===== config.mk =====
export PLATFORM = ihp-sg13g2
export DESIGN_NAME = core_mem
export DESIGN_NICKNAME = d
export VERILOG_FILES = /design/src/rtl/core_pkg.sv /design/src/rtl/core_mem_lsu_align.sv /design/src/rtl/core_mem.sv
export SDC_FILE = /design/constraint.sdc
export NUM_CORES = 1
export LEC_CHECK = 0
export BUFFER_PORTS_ARGS = -buffer_cell sg13g2_buf_2
export CAP_MARGIN = 20
export CORE_MARGIN = 22
export CORE_UTILIZATION = 45
export DETAILED_ROUTE_END_ITERATION = 8
export GPL_TIMING_DRIVEN = 0
export HOLD_SLACK_MARGIN = 0.15
export PLACE_DENSITY = 0.75
export SETUP_SLACK_MARGIN = 0.02
export SLEW_MARGIN = 20
export SYNTH_ARGS = -nofsm -noshare
export SYNTH_HDL_FRONTEND = slang
export SYNTH_SLANG_ARGS = --single-unit

===== constraint.sdc =====
create_clock -name clk -period 1.72 [get_ports clk]
set_clock_uncertainty 0.05 [all_clocks]
set_input_delay 0.344 -clock clk [delete_from_list [all_inputs] [get_ports clk]]
set_output_delay 0.344 -clock clk [all_outputs]
set_load 0.03 [all_outputs]

===== src/rtl/core_pkg.sv =====
// Shared types and constants for the memory-access stage.
package core_pkg;

    typedef enum logic [2:0] {
        MemB  = 3'b000,
        MemH  = 3'b001,
        MemW  = 3'b010,
        MemBu = 3'b100,
        MemHu = 3'b101
    } mem_op_t;

    typedef enum logic [1:0] {
        StIdle = 2'd0,
        StReq  = 2'd1,
        StResp = 2'd2,
        StHold = 2'd3
    } mem_state_t;

    localparam logic [31:0] EXC_LOAD_MISALIGN  = 32'd4;
    localparam logic [31:0] EXC_STORE_MISALIGN = 32'd6;

    // size is funct3[1:0]: 00 byte, 01 half, 1x word.
    function automatic logic is_misaligned(input logic [1:0] size, input logic [1:0] addr_lo);
        case (size)
            2'b00:   is_misaligned = 1'b0;
            2'b01:   is_misaligned = addr_lo[0];
            default: is_misaligned = (addr_lo != 2'b00);
        endcase
    endfunction

endpackage


===== src/rtl/core_mem_lsu_align.sv =====
// Byte-lane steering: store data replication and byte enables, load lane extract and extend.
module core_mem_lsu_align
    import core_pkg::*;
#(
    parameter int unsigned XLEN = 32
) (
    input  logic [1:0]      st_size,
    input  logic [1:0]      st_addr_lo,
    input  logic [31:0]     st_data,
    output logic [31:0]     st_wdata,
    output logic [3:0]      st_byteenable,
    input  mem_op_t         ld_op,
    input  logic [1:0]      ld_addr_lo,
    input  logic [31:0]     ld_rdata,
    output logic [XLEN-1:0] ld_data
);

    logic [15:0] lane;

    always_comb begin
        st_wdata      = st_data;
        st_byteenable = 4'b1111;
        case (st_size)
            2'b00: begin
                st_wdata      = {4{st_data[7:0]}};
                st_byteenable = 4'b0001 << st_addr_lo;
            end
            2'b01: begin
                st_wdata      = {2{st_data[15:0]}};
                st_byteenable = 4'b0011 << st_addr_lo;
            end
            default: ;
        endcase
    end

    assign lane = 16'(ld_rdata >> {ld_addr_lo, 3'b000});

    // Size casts of signed operands sign-extend; unsigned ones zero-extend.
    always_comb begin
        ld_data = XLEN'($signed(ld_rdata));
        case (ld_op)
            MemB:    ld_data = XLEN'($signed(lane[7:0]));
            MemBu:   ld_data = XLEN'(lane[7:0]);
            MemH:    ld_data = XLEN'($signed(lane));
            MemHu:   ld_data = XLEN'(lane);
            default: ;
        endcase
    end

endmodule


===== src/rtl/core_mem.sv =====
// Memory-access pipeline stage: one outstanding bus transaction, misalignment traps,
// pass-through of ALU/CSR results into the MEM/WB register.
module core_mem
    import core_pkg::*;
#(
    parameter int unsigned XLEN      = 32,
    parameter bit          ALIGN_CHK = 1'b1
) (
    input  logic            clk,
    input  logic            rest,
    input  logic            em_valid,
    output logic            em_ready,
    input  logic [XLEN-1:0] em_reg_data_mem_addr,
    input  logic [XLEN-1:0] em_csr_data_mem_data,
    input  logic            em_mem_read,
    input  logic            em_mem_write,
    input  logic [2:0]      em_mem_op_type,
    input  logic [4:0]      em_rd,
    input  logic            em_reg_write,
    input  logic [11:0]     em_csr,
    input  logic            em_csr_write,
    input  logic            flush_en,
    output logic [XLEN-1:0] bus_addr,
    output logic            bus_read,
    output logic            bus_write,
    output logic [31:0]     bus_wdata,
    output logic [3:0]      bus_byteenable,
    input  logic            bus_waitrequest,
    input  logic [31:0]     bus_rdata,
    input  logic            bus_rdatavalid,
    output logic            mw_valid,
    input  logic            mw_ready,
    output logic [XLEN-1:0] mw_reg_data,
    output logic [4:0]      mw_rd,
    output logic            mw_reg_write,
    output logic [11:0]     mw_csr,
    output logic [XLEN-1:0] mw_csr_data,
    output logic            mw_csr_write,
    output logic            mem_exc_valid,
    output logic [31:0]     mem_exc_cause,
    output logic [XLEN-1:0] mem_exc_addr
);

    mem_state_t      state;
    logic [XLEN-1:0] lat_addr;
    logic [XLEN-1:0] lat_data;
    mem_op_t         lat_op;
    logic            lat_store;
    logic [4:0]      lat_rd;
    logic            lat_reg_write;
    logic [11:0]     lat_csr;
    logic            lat_csr_write;
    logic            flushed;

    logic            is_mem;
    logic            is_store;
    logic            misaligned;
    logic            accept;
    logic            finish;
    logic            drop;
    logic [31:0]     st_wdata;
    logic [3:0]      st_be;
    logic [XLEN-1:0] ld_data;

    assign is_mem     = em_mem_read | em_mem_write;
    assign is_store   = em_mem_write;
    assign misaligned = ALIGN_CHK &&
                        is_misaligned(em_mem_op_type[1:0], em_reg_data_mem_addr[1:0]);

    assign em_ready = !flush_en &&
                      (((state == StIdle) && (!mw_valid || mw_ready)) ||
                       ((state == StHold) && mw_ready));
    assign accept   = em_valid && em_ready;

    // A bus transaction ends when the store is taken or the load data arrives.
    assign finish = ((state == StReq) && !bus_waitrequest && (lat_store || bus_rdatavalid)) ||
                    ((state == StResp) && bus_rdatavalid);
    assign drop   = flushed || flush_en;

    core_mem_lsu_align #(
        .XLEN (XLEN)
    ) u_align (
        .st_size       (em_mem_op_type[1:0]),
        .st_addr_lo    (em_reg_data_mem_addr[1:0]),
        .st_data       (em_csr_data_mem_data[31:0]),
        .st_wdata      (st_wdata),
        .st_byteenable (st_be),
        .ld_op         (lat_op),
        .ld_addr_lo    (lat_addr[1:0]),
        .ld_rdata      (bus_rdata),
        .ld_data       (ld_data)
    );

    always_ff @(posedge clk or negedge rest) begin
        if (!rest) begin
            state          <= StIdle;
            lat_addr       <= '0;
            lat_data       <= '0;
            lat_op         <= MemB;
            lat_store      <= 1'b0;
            lat_rd         <= '0;
            lat_reg_write  <= 1'b0;
            lat_csr        <= '0;
            lat_csr_write  <= 1'b0;
            flushed        <= 1'b0;
            bus_addr       <= '0;
            bus_read       <= 1'b0;
            bus_write      <= 1'b0;
            bus_wdata      <= '0;
            bus_byteenable <= '0;
            mw_valid       <= 1'b0;
            mw_reg_data    <= '0;
            mw_rd          <= '0;
            mw_reg_write   <= 1'b0;
            mw_csr         <= '0;
            mw_csr_data    <= '0;
            mw_csr_write   <= 1'b0;
            mem_exc_valid  <= 1'b0;
            mem_exc_cause  <= '0;
            mem_exc_addr   <= '0;
        end else begin
            mem_exc_valid <= 1'b0;
            case (state)
                StIdle, StHold: begin
                    if (mw_ready || flush_en) begin
                        mw_valid <= 1'b0;
                        state    <= StIdle;
                    end
                    if (accept) begin
                        lat_addr      <= em_reg_data_mem_addr;
                        lat_data      <= em_csr_data_mem_data;
                        lat_op        <= mem_op_t'(em_mem_op_type);
                        lat_store     <= is_store;
                        lat_rd        <= em_rd;
                        lat_reg_write <= em_reg_write;
                        lat_csr       <= em_csr;
                        lat_csr_write <= em_csr_write;
                        if (!is_mem) begin
                            mw_valid     <= 1'b1;
                            mw_reg_data  <= em_reg_data_mem_addr;
                            mw_rd        <= em_rd;
                            mw_reg_write <= em_reg_write;
                            mw_csr       <= em_csr;
                            mw_csr_data  <= em_csr_data_mem_data;
                            mw_csr_write <= em_csr_write;
                            state        <= StIdle;
                        end else if (misaligned) begin
                            mem_exc_valid <= 1'b1;
                            mem_exc_cause <= is_store ? EXC_STORE_MISALIGN : EXC_LOAD_MISALIGN;
                            mem_exc_addr  <= em_reg_data_mem_addr;
                            state         <= StIdle;
                        end else begin
                            bus_addr       <= {em_reg_data_mem_addr[XLEN-1:2], 2'b00};
                            bus_read       <= !is_store;
                            bus_write      <= is_store;
                            bus_wdata      <= st_wdata;
                            bus_byteenable <= st_be;
                            flushed        <= 1'b0;
                            state          <= StReq;
                        end
                    end
                end
                StReq: begin
                    if (flush_en) begin
                        flushed <= 1'b1;
                    end
                    if (!bus_waitrequest) begin
                        bus_read  <= 1'b0;
                        bus_write <= 1'b0;
                        if (!lat_store && !bus_rdatavalid) begin
                            state <= StResp;
                        end
                    end
                end
                StResp: begin
                    if (flush_en) begin
                        flushed <= 1'b1;
                    end
                end
                default: state <= StIdle;
            endcase

            if (finish) begin
                if (!drop) begin
                    mw_valid     <= 1'b1;
                    mw_reg_data  <= lat_store ? lat_addr : ld_data;
                    mw_rd        <= lat_rd;
                    mw_reg_write <= lat_reg_write && !lat_store;
                    mw_csr       <= lat_csr;
                    mw_csr_data  <= lat_data;
                    mw_csr_write <= lat_csr_write;
                    state        <= StHold;
                end else begin
                    state <= StIdle;
                end
            end
        end
    end

endmodule


==> flow_results.xml, run 1 <==
<?xml version="1.0" encoding="UTF-8"?>
<metrics>
  <group name="synthesis">
    <metric name="portion_of_synthesized_cell_area_occupied_by_the_leading_cell_type" unit="%">56.9</metric>
    <metric name="ys_warn_count" unit="">1</metric>
    <metric name="synth.avg_cell_area" unit="µm²">19.8</metric>
    <metric name="syn-instance-count" unit="">1205</metric>
    <metric name="yosysTopAreaCell" unit="">sg13g2_dfrbpq_1</metric>
    <metric name="synthesis.area" unit="mm²">0.0239</metric>
    <metric name="ys_seq_area_share" unit="%">56.9</metric>
    <metric name="synthTopCellsByArea" unit="">sg13g2_dfrbpq_1, sg13g2_mux2_1, sg13g2_o21ai_1, sg13g2_a21oi_1, sg13g2_a221oi_1</metric>
    <metric name="yosys_cell_types" unit="">39</metric>
    <metric name="ys_ff_latch" unit="">277</metric>
  </group>
  <group name="job">
    <metric name="max_cap_viols" unit="">0</metric>
  </group>
  <group name="global_routing">
    <metric name="grt_start_max_net_pins" unit="">9</metric>
    <metric name="grt_first_pass_wirelength" unit="mm">94.3</metric>
    <metric name="grt_usage" unit="%">11.1</metric>
    <metric name="gr-total-overflow" unit="">0</metric>
    <metric name="vias_in_the_first_global_route" unit="">11403</metric>
    <metric name="grt_antenna_before_repair" unit="">0</metric>
  </group>
  <group name="timing">
    <metric name="drv_fanout" unit="">0</metric>
    <metric name="timing.final.setup_violations" unit="">0</metric>
    <metric name="rsz0062_at_grt" unit="">false</metric>
    <metric name="slew_violations" unit="">0</metric>
    <metric name="slew-limit-headroom" unit="%">83.7</metric>
    <metric name="final_min_period_over_clock_period" unit="%">93.9</metric>
    <metric name="max_freq" unit="GHz">0.619</metric>
    <metric name="setup_total_negative_slack" unit="ns">0</metric>
    <metric name="finalWorstPathRequiredPeriod" unit="ns">1.62</metric>
    <metric name="worst-slew-pin-transition" unit="ns">0.408</metric>
    <metric name="timing_hold_violations_final" unit="">0</metric>
  </group>
  <group name="critical_path">
    <metric name="cp.arrival" unit="ns">1.75</metric>
    <metric name="crit_path_top_delay_cell" unit="">sg13g2_dfrbpq_2</metric>
    <metric name="timing.critical_path.to_type" unit="">register</metric>
    <metric name="crit_path_max_incr_delay" unit="ns">0.20</metric>
    <metric name="crit-reg2reg-launch" unit="">state[1]</metric>
    <metric name="required" unit="ns">1.85</metric>
    <metric name="worstPathMaxFanout" unit="">8</metric>
    <metric name="r2r_slack" unit="ns">0.10</metric>
    <metric name="critPathKind" unit="">register to register</metric>
    <metric name="worstPathBufferInverterCount" unit="">6</metric>
    <metric name="setup.worst_path.start_class" unit="">register</metric>
    <metric name="critical_path_cell_by_cell" unit="">buf_16 -&gt; buf_4 -&gt; and3_2 -&gt; a21o_2 -&gt; buf_8 -&gt; nand3_1 -&gt; nand2b_2 -&gt; buf_8 -&gt; buf_16 -&gt; buf_2 -&gt; mux2_1</metric>
    <metric name="critPathLaunch" unit="">state[1]</metric>
    <metric name="crit_family" unit="">buffers and inverters</metric>
  </group>
  <group name="route">
    <metric name="detail_route.first_pass.iterations" unit="">4</metric>
    <metric name="wl_per_cell" unit="µm">37.9</metric>
    <metric name="total_detailed_routing_wirelength" unit="mm">65.3</metric>
    <metric name="detail_route.vias_per_cell" unit="">6.28</metric>
    <metric name="drtAntennaViolNets" unit="">0</metric>
    <metric name="detailedRoute.firstIterationViolations" unit="">632</metric>
    <metric name="vias" unit="">10827</metric>
    <metric name="drc" unit="">0</metric>
  </group>
  <group name="clocking">
    <metric name="cts-buffers-inserted" unit="">44</metric>
    <metric name="clockRootBuffer" unit="">sg13g2_buf_8</metric>
    <metric name="tritoncts_num_sinks" unit="">277</metric>
    <metric name="cts_tree" unit="">built</metric>
    <metric name="clk_path_buf_depth" unit="">3</metric>
    <metric name="depth_of_the_cts_h_tree" unit="">3</metric>
    <metric name="register_clock_pin_slew_on_the_reported_worst_setup_and_hold_paths" unit="ns">0.03</metric>
    <metric name="worstSkewPairLatency" unit="ns">0.31</metric>
  </group>
  <group name="floorplan">
    <metric name="start_util" unit="%">45.7</metric>
    <metric name="die_area" unit="mm²">0.0752</metric>
    <metric name="row_count" unit="">60</metric>
    <metric name="n_tap_cell" unit="">0</metric>
    <metric name="floorplan.core_area" unit="mm²">0.0521</metric>
    <metric name="die-height" unit="µm">274</metric>
    <metric name="boundaryPins" unit="">347</metric>
    <metric name="die_w" unit="µm">274</metric>
  </group>
  <group name="min_path">
    <metric name="min-delay-path-class" unit="">input pin to register</metric>
    <metric name="timing.hold.worst.start" unit="">em_reg_write</metric>
  </group>
  <group name="layout">
    <metric name="mostFrequentLayoutCells" unit="">sg13g2_buf_2, sg13g2_dfrbpq_1, sg13g2_mux2_1</metric>
    <metric name="nNetsFinal" unit="">1846</metric>
    <metric name="fillerInstances" unit="">2667</metric>
    <metric name="post-route-util" unit="%">57.9</metric>
    <metric name="design_area" unit="mm²">0.0302</metric>
    <metric name="post_route_cells_drive_above_1_share" unit="%">28.3</metric>
    <metric name="area.growth.synth_to_final" unit="%">26.6</metric>
    <metric name="final_common_cell" unit="">sg13g2_buf_2</metric>
    <metric name="num_antenna_cells" unit="">0</metric>
  </group>
  <group name="power">
    <metric name="power.static_leakage" unit="µW">1.62</metric>
    <metric name="power.density" unit="mW/mm²">905</metric>
    <metric name="max-vdd-ir-drop" unit="V">0.00927</metric>
  </group>
  <group name="placement">
    <metric name="numPortBuffers" unit="">310</metric>
    <metric name="placed_cell_area" unit="mm²">0.0278</metric>
    <metric name="dp.final_hpwl" unit="mm">53.2</metric>
    <metric name="gpl.final_weighted_congestion" unit="">0.610</metric>
  </group>
  <group name="status">
    <metric name="outcome" unit="">finished, final reports clean</metric>
  </group>
</metrics>
[power by group]
part / total, µW / switching [µW] / internal (µW)
clock: 5740 / 1950 / 3790
combinational: 8030 / 4790 / 3230
sequential: 13600 / 974 / 12600
[per-stage QoR]
stage | power (µW) | setup slack [ns] | hold slack (ns) | instances
after floorplan | 18300 | 0.393 | 0.213 | 1236
after global placement | 21300 | -2.36 | 0.222 | 1546
after detailed placement | 21500 | -0.549 | 0.227 | 1667
after CTS | 27300 | 0.0251 | 0.157 | 1718
after global routing | 28400 | 0.0233 | 0.153 | 1723
final | 27400 | 0.104 | 0.184 | 1723
[what timing repair did]
| action | in CTS | in global routing |
|---|---|---|
| endpoints found under the setup margin | 237 | 210 |
| setup buffers | 1 | 3 |
| resized for setup | 56 | 29 |
| pin swaps | 2 | 2 |
| endpoints found under the hold margin | 0 | 2 |
| hold buffers | 0 | 2 |
[cell usage after synthesis]
master           count
sg13g2_mux2_1      179
sg13g2_buf_2        32
sg13g2_nor2_2        3
sg13g2_or3_1         1
sg13g2_buf_8        14
sg13g2_nand3_1       9
sg13g2_o21ai_1      97
sg13g2_a21o_2        1
sg13g2_nand2_2       1
sg13g2_a21o_1        4
sg13g2_buf_16        4
sg13g2_or2_2         1
sg13g2_and4_1        3
sg13g2_nor2b_1      20
sg13g2_a21oi_1      81
sg13g2_nor4_1        5
sg13g2_nand4_1       1
sg13g2_nor2b_2       2
sg13g2_or2_1         8
sg13g2_dfrbpq_1    277
sg13g2_tielo         1
sg13g2_buf_4        16
sg13g2_buf_1        55
sg13g2_and3_2        1
sg13g2_nand3b_1     12
sg13g2_mux4_1        1
sg13g2_nand2b_2      3
sg13g2_or4_1         1
sg13g2_nand2b_1     16
sg13g2_nor2_1       62
sg13g2_and2_1       15
sg13g2_nor3_1        7
sg13g2_nand2_1      68
sg13g2_a221oi_1     41
sg13g2_nor4_2        1
sg13g2_inv_1       103
sg13g2_a22oi_1      54
sg13g2_xnor2_1       1
sg13g2_and3_1        4
[worst paths after layout]
path	cells after the start	to
setup / recovery	11	mem_exc_addr[26]
hold / removal	2	lat_reg_write
setup reg to reg	11	mem_exc_addr[26]
hold reg to reg	1	mem_exc_cause[2]
max in group asynchronous	7	mw_csr_data[26]
min in group asynchronous	3	mw_valid
[metal layers]
| metal | vias up | wire (µm) | global-route usage, % |
|---|---|---|---|
| Metal1 | 5381 | - | - |
| Metal2 | 5138 | 32700 | 26.3 |
| Metal3 | 308 | 30300 | 18.5 |
| Metal4 | 0 | 2320 | 0.472 |
| Metal5 | - | 0 | 0 |
[flip-flops by register name (all words and copies together), names as in the netlist, 4 cells and up]
name            cells
bus_wdata          32
lat_data           32
lat_rd              5
mw_csr_data        32
bus_byteenable      4
mw_reg_data        32
lat_csr            12
mw_rd               5
bus_addr           30
mem_exc_addr       32
mw_csr             12
lat_addr           32
[cells by family after synthesis]
family / Yosys count / share of synthesized area [%]
DFF: 277 / 56.9
other: 1 / 0.0304
and+or+nand+nor: 244 / 8.89
xor gates and xnor gates: 1 / 0.0609
AOI/OAI and AO/OA: 278 / 12.0
muxes: 180 / 13.8
buffers and inverters: 224 / 8.36
[layout make-up]
cell class	instances	area (µm²)	share of cell area, %
Clock buffer	50	2050	6.79
Tie cell	32	232	0.769
Sequential cell	277	13600	44.9
Timing Repair Buffer	437	4060	13.4
Buffer	121	1450	4.81
Multi-Input combinational cell	703	8280	27.4
Inverter	103	561	1.86
No activity file was read; power rests on OpenSTA's default activity.
==> run 2, diff against run 1 <==
Clock period 1.72 ns to 1.5 ns, I/O delays scaled along.
==> flow_results.xml, run 2 (synthesis results as in run 1) <==
<?xml version="1.0" encoding="UTF-8"?>
<metrics>
  <group name="route">
    <metric name="drtAntennaViolNets" unit="">0</metric>
    <metric name="drc" unit="">0</metric>
    <metric name="detail_route.first_pass.iterations" unit="">5</metric>
    <metric name="detailedRoute.firstIterationViolations" unit="">711</metric>
    <metric name="total_detailed_routing_wirelength" unit="mm">67.2</metric>
    <metric name="vias" unit="">11240</metric>
    <metric name="wl_per_cell" unit="µm">37.6</metric>
    <metric name="detail_route.vias_per_cell" unit="">6.29</metric>
  </group>
  <group name="global_routing">
    <metric name="globalRoutemetal2Util" unit="%">27.3</metric>
    <metric name="metal4_usage" unit="%">0.626</metric>
    <metric name="grt_use_metal3" unit="%">18.6</metric>
    <metric name="grt_usage" unit="%">11.4</metric>
    <metric name="vias_in_the_first_global_route" unit="">11684</metric>
    <metric name="grt_antenna_before_repair" unit="">0</metric>
    <metric name="grt_first_pass_wirelength" unit="mm">96.9</metric>
    <metric name="grt_start_max_net_pins" unit="">9</metric>
    <metric name="gr-total-overflow" unit="">0</metric>
    <metric name="grt.busiest_layer" unit="">Metal2</metric>
  </group>
  <group name="timing">
    <metric name="slew-limit-headroom" unit="%">85.8</metric>
    <metric name="timing_hold_violations_final" unit="">0</metric>
    <metric name="max_freq" unit="GHz">0.689</metric>
    <metric name="final_min_period_over_clock_period" unit="%">96.8</metric>
    <metric name="slew_violations" unit="">0</metric>
    <metric name="finalWorstPathRequiredPeriod" unit="ns">1.45</metric>
    <metric name="timing.final.setup_violations" unit="">0</metric>
    <metric name="hold_ws" unit="ns">0.173</metric>
    <metric name="drv_fanout" unit="">0</metric>
    <metric name="worst-slew-pin-transition" unit="ns">0.356</metric>
    <metric name="setup_total_negative_slack" unit="ns">0</metric>
  </group>
  <group name="power">
    <metric name="max-vdd-ir-drop" unit="V">0.0105</metric>
    <metric name="overall_power" unit="µW">31700</metric>
    <metric name="power.static_leakage" unit="µW">1.56</metric>
    <metric name="power.density" unit="mW/mm²">997</metric>
  </group>
  <group name="placement">
    <metric name="dp.final_hpwl" unit="mm">53.2</metric>
    <metric name="numPortBuffers" unit="">310</metric>
    <metric name="gpl.final_weighted_congestion" unit="">0.610</metric>
    <metric name="placed_cell_area" unit="mm²">0.0278</metric>
  </group>
  <group name="clocking">
    <metric name="cts-buffers-inserted" unit="">44</metric>
    <metric name="clockRootBuffer" unit="">sg13g2_buf_8</metric>
    <metric name="depth_of_the_cts_h_tree" unit="">3</metric>
    <metric name="cts_tree" unit="">built</metric>
    <metric name="clk_path_buf_depth" unit="">3</metric>
    <metric name="register_clock_pin_slew_on_the_reported_worst_setup_and_hold_paths" unit="ns">0.03</metric>
    <metric name="tritoncts_num_sinks" unit="">277</metric>
    <metric name="worstSkewPairLatency" unit="ns">0.31</metric>
  </group>
  <group name="layout">
    <metric name="mostFrequentLayoutCells" unit="">sg13g2_buf_2, sg13g2_dfrbpq_1, sg13g2_mux2_1</metric>
    <metric name="nNetsFinal" unit="">1910</metric>
    <metric name="design_area" unit="mm²">0.0318</metric>
    <metric name="post_route_cells_drive_above_1_share" unit="%">28.6</metric>
    <metric name="final_common_cell" unit="">sg13g2_buf_2</metric>
    <metric name="num_antenna_cells" unit="">0</metric>
    <metric name="fillerInstances" unit="">2533</metric>
    <metric name="area.growth.synth_to_final" unit="%">33.5</metric>
  </group>
  <group name="min_path">
    <metric name="min-delay-path-class" unit="">input pin to register</metric>
  </group>
  <group name="floorplan">
    <metric name="die_w" unit="µm">274</metric>
    <metric name="floorplan.core_area" unit="mm²">0.0521</metric>
    <metric name="n_tap_cell" unit="">0</metric>
    <metric name="row_count" unit="">60</metric>
    <metric name="boundaryPins" unit="">347</metric>
    <metric name="start_util" unit="%">45.7</metric>
    <metric name="die_area" unit="mm²">0.0752</metric>
    <metric name="die-height" unit="µm">274</metric>
  </group>
  <group name="status">
    <metric name="outcome" unit="">finished, final reports clean</metric>
  </group>
  <group name="critical_path">
    <metric name="worstPathMaxFanout" unit="">8</metric>
    <metric name="timing.critical_path.to_type" unit="">register</metric>
    <metric name="critPathKind" unit="">register to register</metric>
    <metric name="setup.worst_path.start_class" unit="">register</metric>
    <metric name="required" unit="ns">1.61</metric>
    <metric name="cp.arrival" unit="ns">1.56</metric>
  </group>
  <group name="job">
    <metric name="max_cap_viols" unit="">0</metric>
  </group>
</metrics>
run 2: cell count changes in the layout (fill, tap and decap cells not counted), moves of 2 or more:
cell / delta
sg13g2_dlygate4sd3_1: +56
sg13g2_buf_8: +26
sg13g2_buf_2: -10
sg13g2_buf_1: -9
sg13g2_buf_16: +7
sg13g2_buf_4: -6
sg13g2_a21oi_1: -2
sg13g2_a21oi_2: +2
run 2: layer usage:
| metal | vias to the layer above | routed length, µm |
|---|---|---|
| Metal5 | - | 47 |
| Metal4 | 6 | 3060 |
| Metal3 | 396 | 30500 |
| Metal2 | 5326 | 33600 |
| Metal1 | 5512 | - |
run 2: repair_timing:
item,in CTS,in global routing
setup buffers,6,8
hold buffers,54,4
cloned,0,0
setup endpoints to repair,303,235
gates resized for setup,134,41
hold endpoints to repair,116,5
pin swaps,10,15
run 2: final cells by class:
cell class,instances,area (µm²),share of cell area (%)
plain buffers,119,1560,4.91
clock buffers,50,2050,6.44
inverters,103,562,1.77
multi-input cells,703,8300,26.1
flip-flops and latches,277,13600,42.6
tie cells,32,232,0.729
repair buffers,503,5550,17.4
run 2: worst paths after layout:
kind / from / endpoint / slack [ns] / cells after the start
setup / recovery: state[0] / mw_rd[2] / 0.05 / 10
hold / removal: em_reg_data_mem_addr[30] / mem_exc_addr[30] / 0.17 / 2
setup reg to reg: state[0] / mw_rd[2] / 0.05 / 10
hold reg to reg: mem_exc_cause[2] / mem_exc_cause[2] / 0.23 / 1
max in group asynchronous: rest / mw_reg_data[21] / 0.10 / 6
min in group asynchronous: rest / mw_reg_data[7] / 0.51 / 3
run 2: report_power, final:
part	switching, µW	total (µW)	internal (µW)
combinational	5580	9540	3960
sequential	1140	15600	14500
clock	2260	6610	4350
run 2: per-stage QoR:
step           instances  setup WS (ns)  utilization (%)
2_1_floorplan       1236          0.217                -
3_3_place_gp        1546          -2.53             51.6
3_5_place_dp        1667         -0.769             53.3
4_1_cts             1776         0.0211             60.3
5_1_grt             1787        -0.0212             61.1
6_report            1787         0.0479             61.1
run 2: worst max-delay path, stage by stage (launching register included):
cell and delay [ns]:
sg13g2_dfrbpq_2 0.18, sg13g2_buf_8 0.07, sg13g2_buf_8 0.08, sg13g2_nor2b_1 0.10, sg13g2_nand3_1 0.14, sg13g2_nand2_1 0.07, sg13g2_buf_4 0.13, sg13g2_buf_4 0.12
sg13g2_buf_2 0.14, sg13g2_a22oi_1 0.13, sg13g2_o21ai_1 0.08
==> run 3, diff against run 2 <==
Settings changed: BUFFER_PORTS_ARGS -buffer_cell sg13g2_buf_2 to -buffer_cell sg13g2_buf_4, PLACE_DENSITY 0.75 to 0.71.
==> flow_results.xml, run 3 (synthesis results as in run 1) <==
<?xml version="1.0" encoding="UTF-8"?>
<metrics>
  <group name="min_path">
    <metric name="min-delay-path-class" unit="">input pin to register</metric>
    <metric name="timing.hold.worst.start" unit="">em_csr_data_mem_data[1]</metric>
  </group>
  <group name="placement">
    <metric name="dp.final_hpwl" unit="mm">54.4</metric>
    <metric name="numPortBuffers" unit="">310</metric>
    <metric name="post-place-ws" unit="ns">-0.592</metric>
    <metric name="gpl.final_weighted_congestion" unit="">0.602</metric>
    <metric name="dp_cells" unit="">1665</metric>
  </group>
  <group name="critical_path">
    <metric name="setup.worst_path.start_class" unit="">input pin</metric>
    <metric name="crit_path_top_delay_cell" unit="">sg13g2_dlygate4sd3_1</metric>
    <metric name="crit_family" unit="">buffers and inverters</metric>
    <metric name="critical_path_cell_by_cell" unit="">dlygate4sd3_1 -&gt; buf_4 -&gt; mux2_1 -&gt; mux4_1 -&gt; nand2b_1 -&gt; buf_1 -&gt; a21oi_1 -&gt; o21ai_1</metric>
    <metric name="critPathKind" unit="">input pin to register</metric>
    <metric name="critPathLaunch" unit="">bus_rdata[31]</metric>
    <metric name="crit_path_max_incr_delay" unit="ns">0.39</metric>
    <metric name="worstPathBufferInverterCount" unit="">3</metric>
    <metric name="timing.critical_path.to_type" unit="">register</metric>
    <metric name="cp.arrival" unit="ns">1.59</metric>
    <metric name="worstPathMaxFanout" unit="">8</metric>
    <metric name="crit-reg2reg-launch" unit="">state[0]</metric>
    <metric name="required" unit="ns">1.64</metric>
  </group>
  <group name="global_routing">
    <metric name="vias_in_the_first_global_route" unit="">11784</metric>
    <metric name="grt_first_pass_wirelength" unit="mm">97.9</metric>
    <metric name="grt_antenna_before_repair" unit="">0</metric>
    <metric name="gr-total-overflow" unit="">0</metric>
    <metric name="grt_start_max_net_pins" unit="">9</metric>
    <metric name="grt_usage" unit="%">11.5</metric>
  </group>
  <group name="route">
    <metric name="drc" unit="">0</metric>
    <metric name="detail_route.vias_per_cell" unit="">6.17</metric>
    <metric name="detail_route.first_pass.iterations" unit="">4</metric>
    <metric name="wl_per_cell" unit="µm">37.5</metric>
    <metric name="drtAntennaViolNets" unit="">0</metric>
    <metric name="vias" unit="">11155</metric>
    <metric name="detailedRoute.firstIterationViolations" unit="">644</metric>
    <metric name="total_detailed_routing_wirelength" unit="mm">67.8</metric>
  </group>
  <group name="floorplan">
    <metric name="row_count" unit="">60</metric>
    <metric name="die_w" unit="µm">274</metric>
    <metric name="n_tap_cell" unit="">0</metric>
    <metric name="floorplan.core_area" unit="mm²">0.0521</metric>
    <metric name="boundaryPins" unit="">347</metric>
    <metric name="start_util" unit="%">45.7</metric>
    <metric name="die-height" unit="µm">274</metric>
    <metric name="die_area" unit="mm²">0.0752</metric>
  </group>
  <group name="layout">
    <metric name="num_antenna_cells" unit="">0</metric>
    <metric name="post_route_cells_drive_above_1_share" unit="%">28.2</metric>
    <metric name="mostFrequentLayoutCells" unit="">sg13g2_buf_4, sg13g2_dfrbpq_1, sg13g2_mux2_1</metric>
    <metric name="final_common_cell" unit="">sg13g2_buf_4</metric>
    <metric name="layoutNonFillerInstCount" unit="">1807</metric>
    <metric name="area.growth.synth_to_final" unit="%">42.5</metric>
    <metric name="nNetsFinal" unit="">1930</metric>
  </group>
  <group name="clocking">
    <metric name="clockRootBuffer" unit="">sg13g2_buf_8</metric>
    <metric name="depth_of_the_cts_h_tree" unit="">3</metric>
    <metric name="clk_path_buf_depth" unit="">3</metric>
    <metric name="cts_tree" unit="">built</metric>
    <metric name="cts-buffers-inserted" unit="">44</metric>
    <metric name="register_clock_pin_slew_on_the_reported_worst_setup_and_hold_paths" unit="ns">0.03</metric>
    <metric name="worstSkewPairLatency" unit="ns">0.32</metric>
    <metric name="tritoncts_num_sinks" unit="">277</metric>
  </group>
  <group name="timing">
    <metric name="slew-limit-headroom" unit="%">83.4</metric>
    <metric name="drv_fanout" unit="">0</metric>
    <metric name="worst-slew-pin-transition" unit="ns">0.415</metric>
    <metric name="slew_violations" unit="">0</metric>
    <metric name="finalWorstPathRequiredPeriod" unit="ns">1.45</metric>
    <metric name="final_min_period_over_clock_period" unit="%">96.6</metric>
    <metric name="timing.final.setup_violations" unit="">0</metric>
    <metric name="timing_hold_violations_final" unit="">0</metric>
    <metric name="max_freq" unit="GHz">0.690</metric>
    <metric name="finalWorstSetupSlack" unit="ns">0.0514</metric>
  </group>
  <group name="power">
    <metric name="power.static_leakage" unit="µW">1.50</metric>
    <metric name="power.density" unit="mW/mm²">968</metric>
    <metric name="max-vdd-ir-drop" unit="V">0.0225</metric>
    <metric name="overall_power" unit="µW">32900</metric>
  </group>
  <group name="status">
    <metric name="outcome" unit="">finished, final reports clean</metric>
  </group>
  <group name="job">
    <metric name="max_cap_viols" unit="">0</metric>
  </group>
</metrics>
[run 3: cell count changes in the layout (fill, tap and decap cells not counted), sizes merged]
cell,change
dlygate4sd3,+21
buf,-1
[run 3: what timing repair did]
action	4_1_cts	5_1_grt
cloned	0	0
resized for setup	154	29
setup endpoints to repair	269	215
hold endpoints to repair	168	5
setup buffers	9	7
pin swaps	13	8
hold buffers	75	4
[run 3: path summary, 6_finish.rpt]
kind / endpoint / slack, ns / depth (start not counted)
worst max-delay path: mw_reg_data[19] / 0.05 / 8
worst min-delay path: bus_wdata[1] / 0.18 / 2
worst max register to register: mem_exc_addr[5] / 0.06 / 11
worst min register to register: lat_data[4] / 0.23 / 2
max in group asynchronous: mw_rd[2] / 0.12 / 5
min in group asynchronous: state[1] / 0.32 / 2
[run 3: layout make-up]
cell class	instances	area [µm²]
repair buffers	524	7700
tie cells	32	232
flip-flops and latches	277	13600
clock buffers	50	2050
multi-input cells	703	8300
inverters	103	562
fillers	2338	18100
plain buffers	118	1580
[run 3: stage by stage]
| step | utilization (%) | hold WS [ns] | TNS [ns] | cell area (µm²) |
|---|---|---|---|---|
| 2_1_floorplan | - | 0.213 | 0 | 24100 |
| 3_3_place_gp | 54.8 | 0.223 | -225.76 | 28600 |
| 3_5_place_dp | 56.5 | 0.227 | -108.22 | 29400 |
| 4_1_cts | 64.5 | 0.150 | 0 | 33600 |
| 5_1_grt | 65.2 | 0.156 | -0.00280 | 34000 |
| 6_report | 65.2 | 0.175 | 0 | 34000 |
[run 3: power by group]
group	internal (µW)	switching, µW
registers	14500	1220
logic	5040	5610
clock network	4350	2250
[run 3: per-layer routing]
layer	GRT usage, %	vias to the layer above	wire [µm]
Metal4	0.461	4	2120
Metal5	0	-	5
Metal3	18.8	278	31200
Metal1	-	5555	-
Metal2	27.8	5318	34500
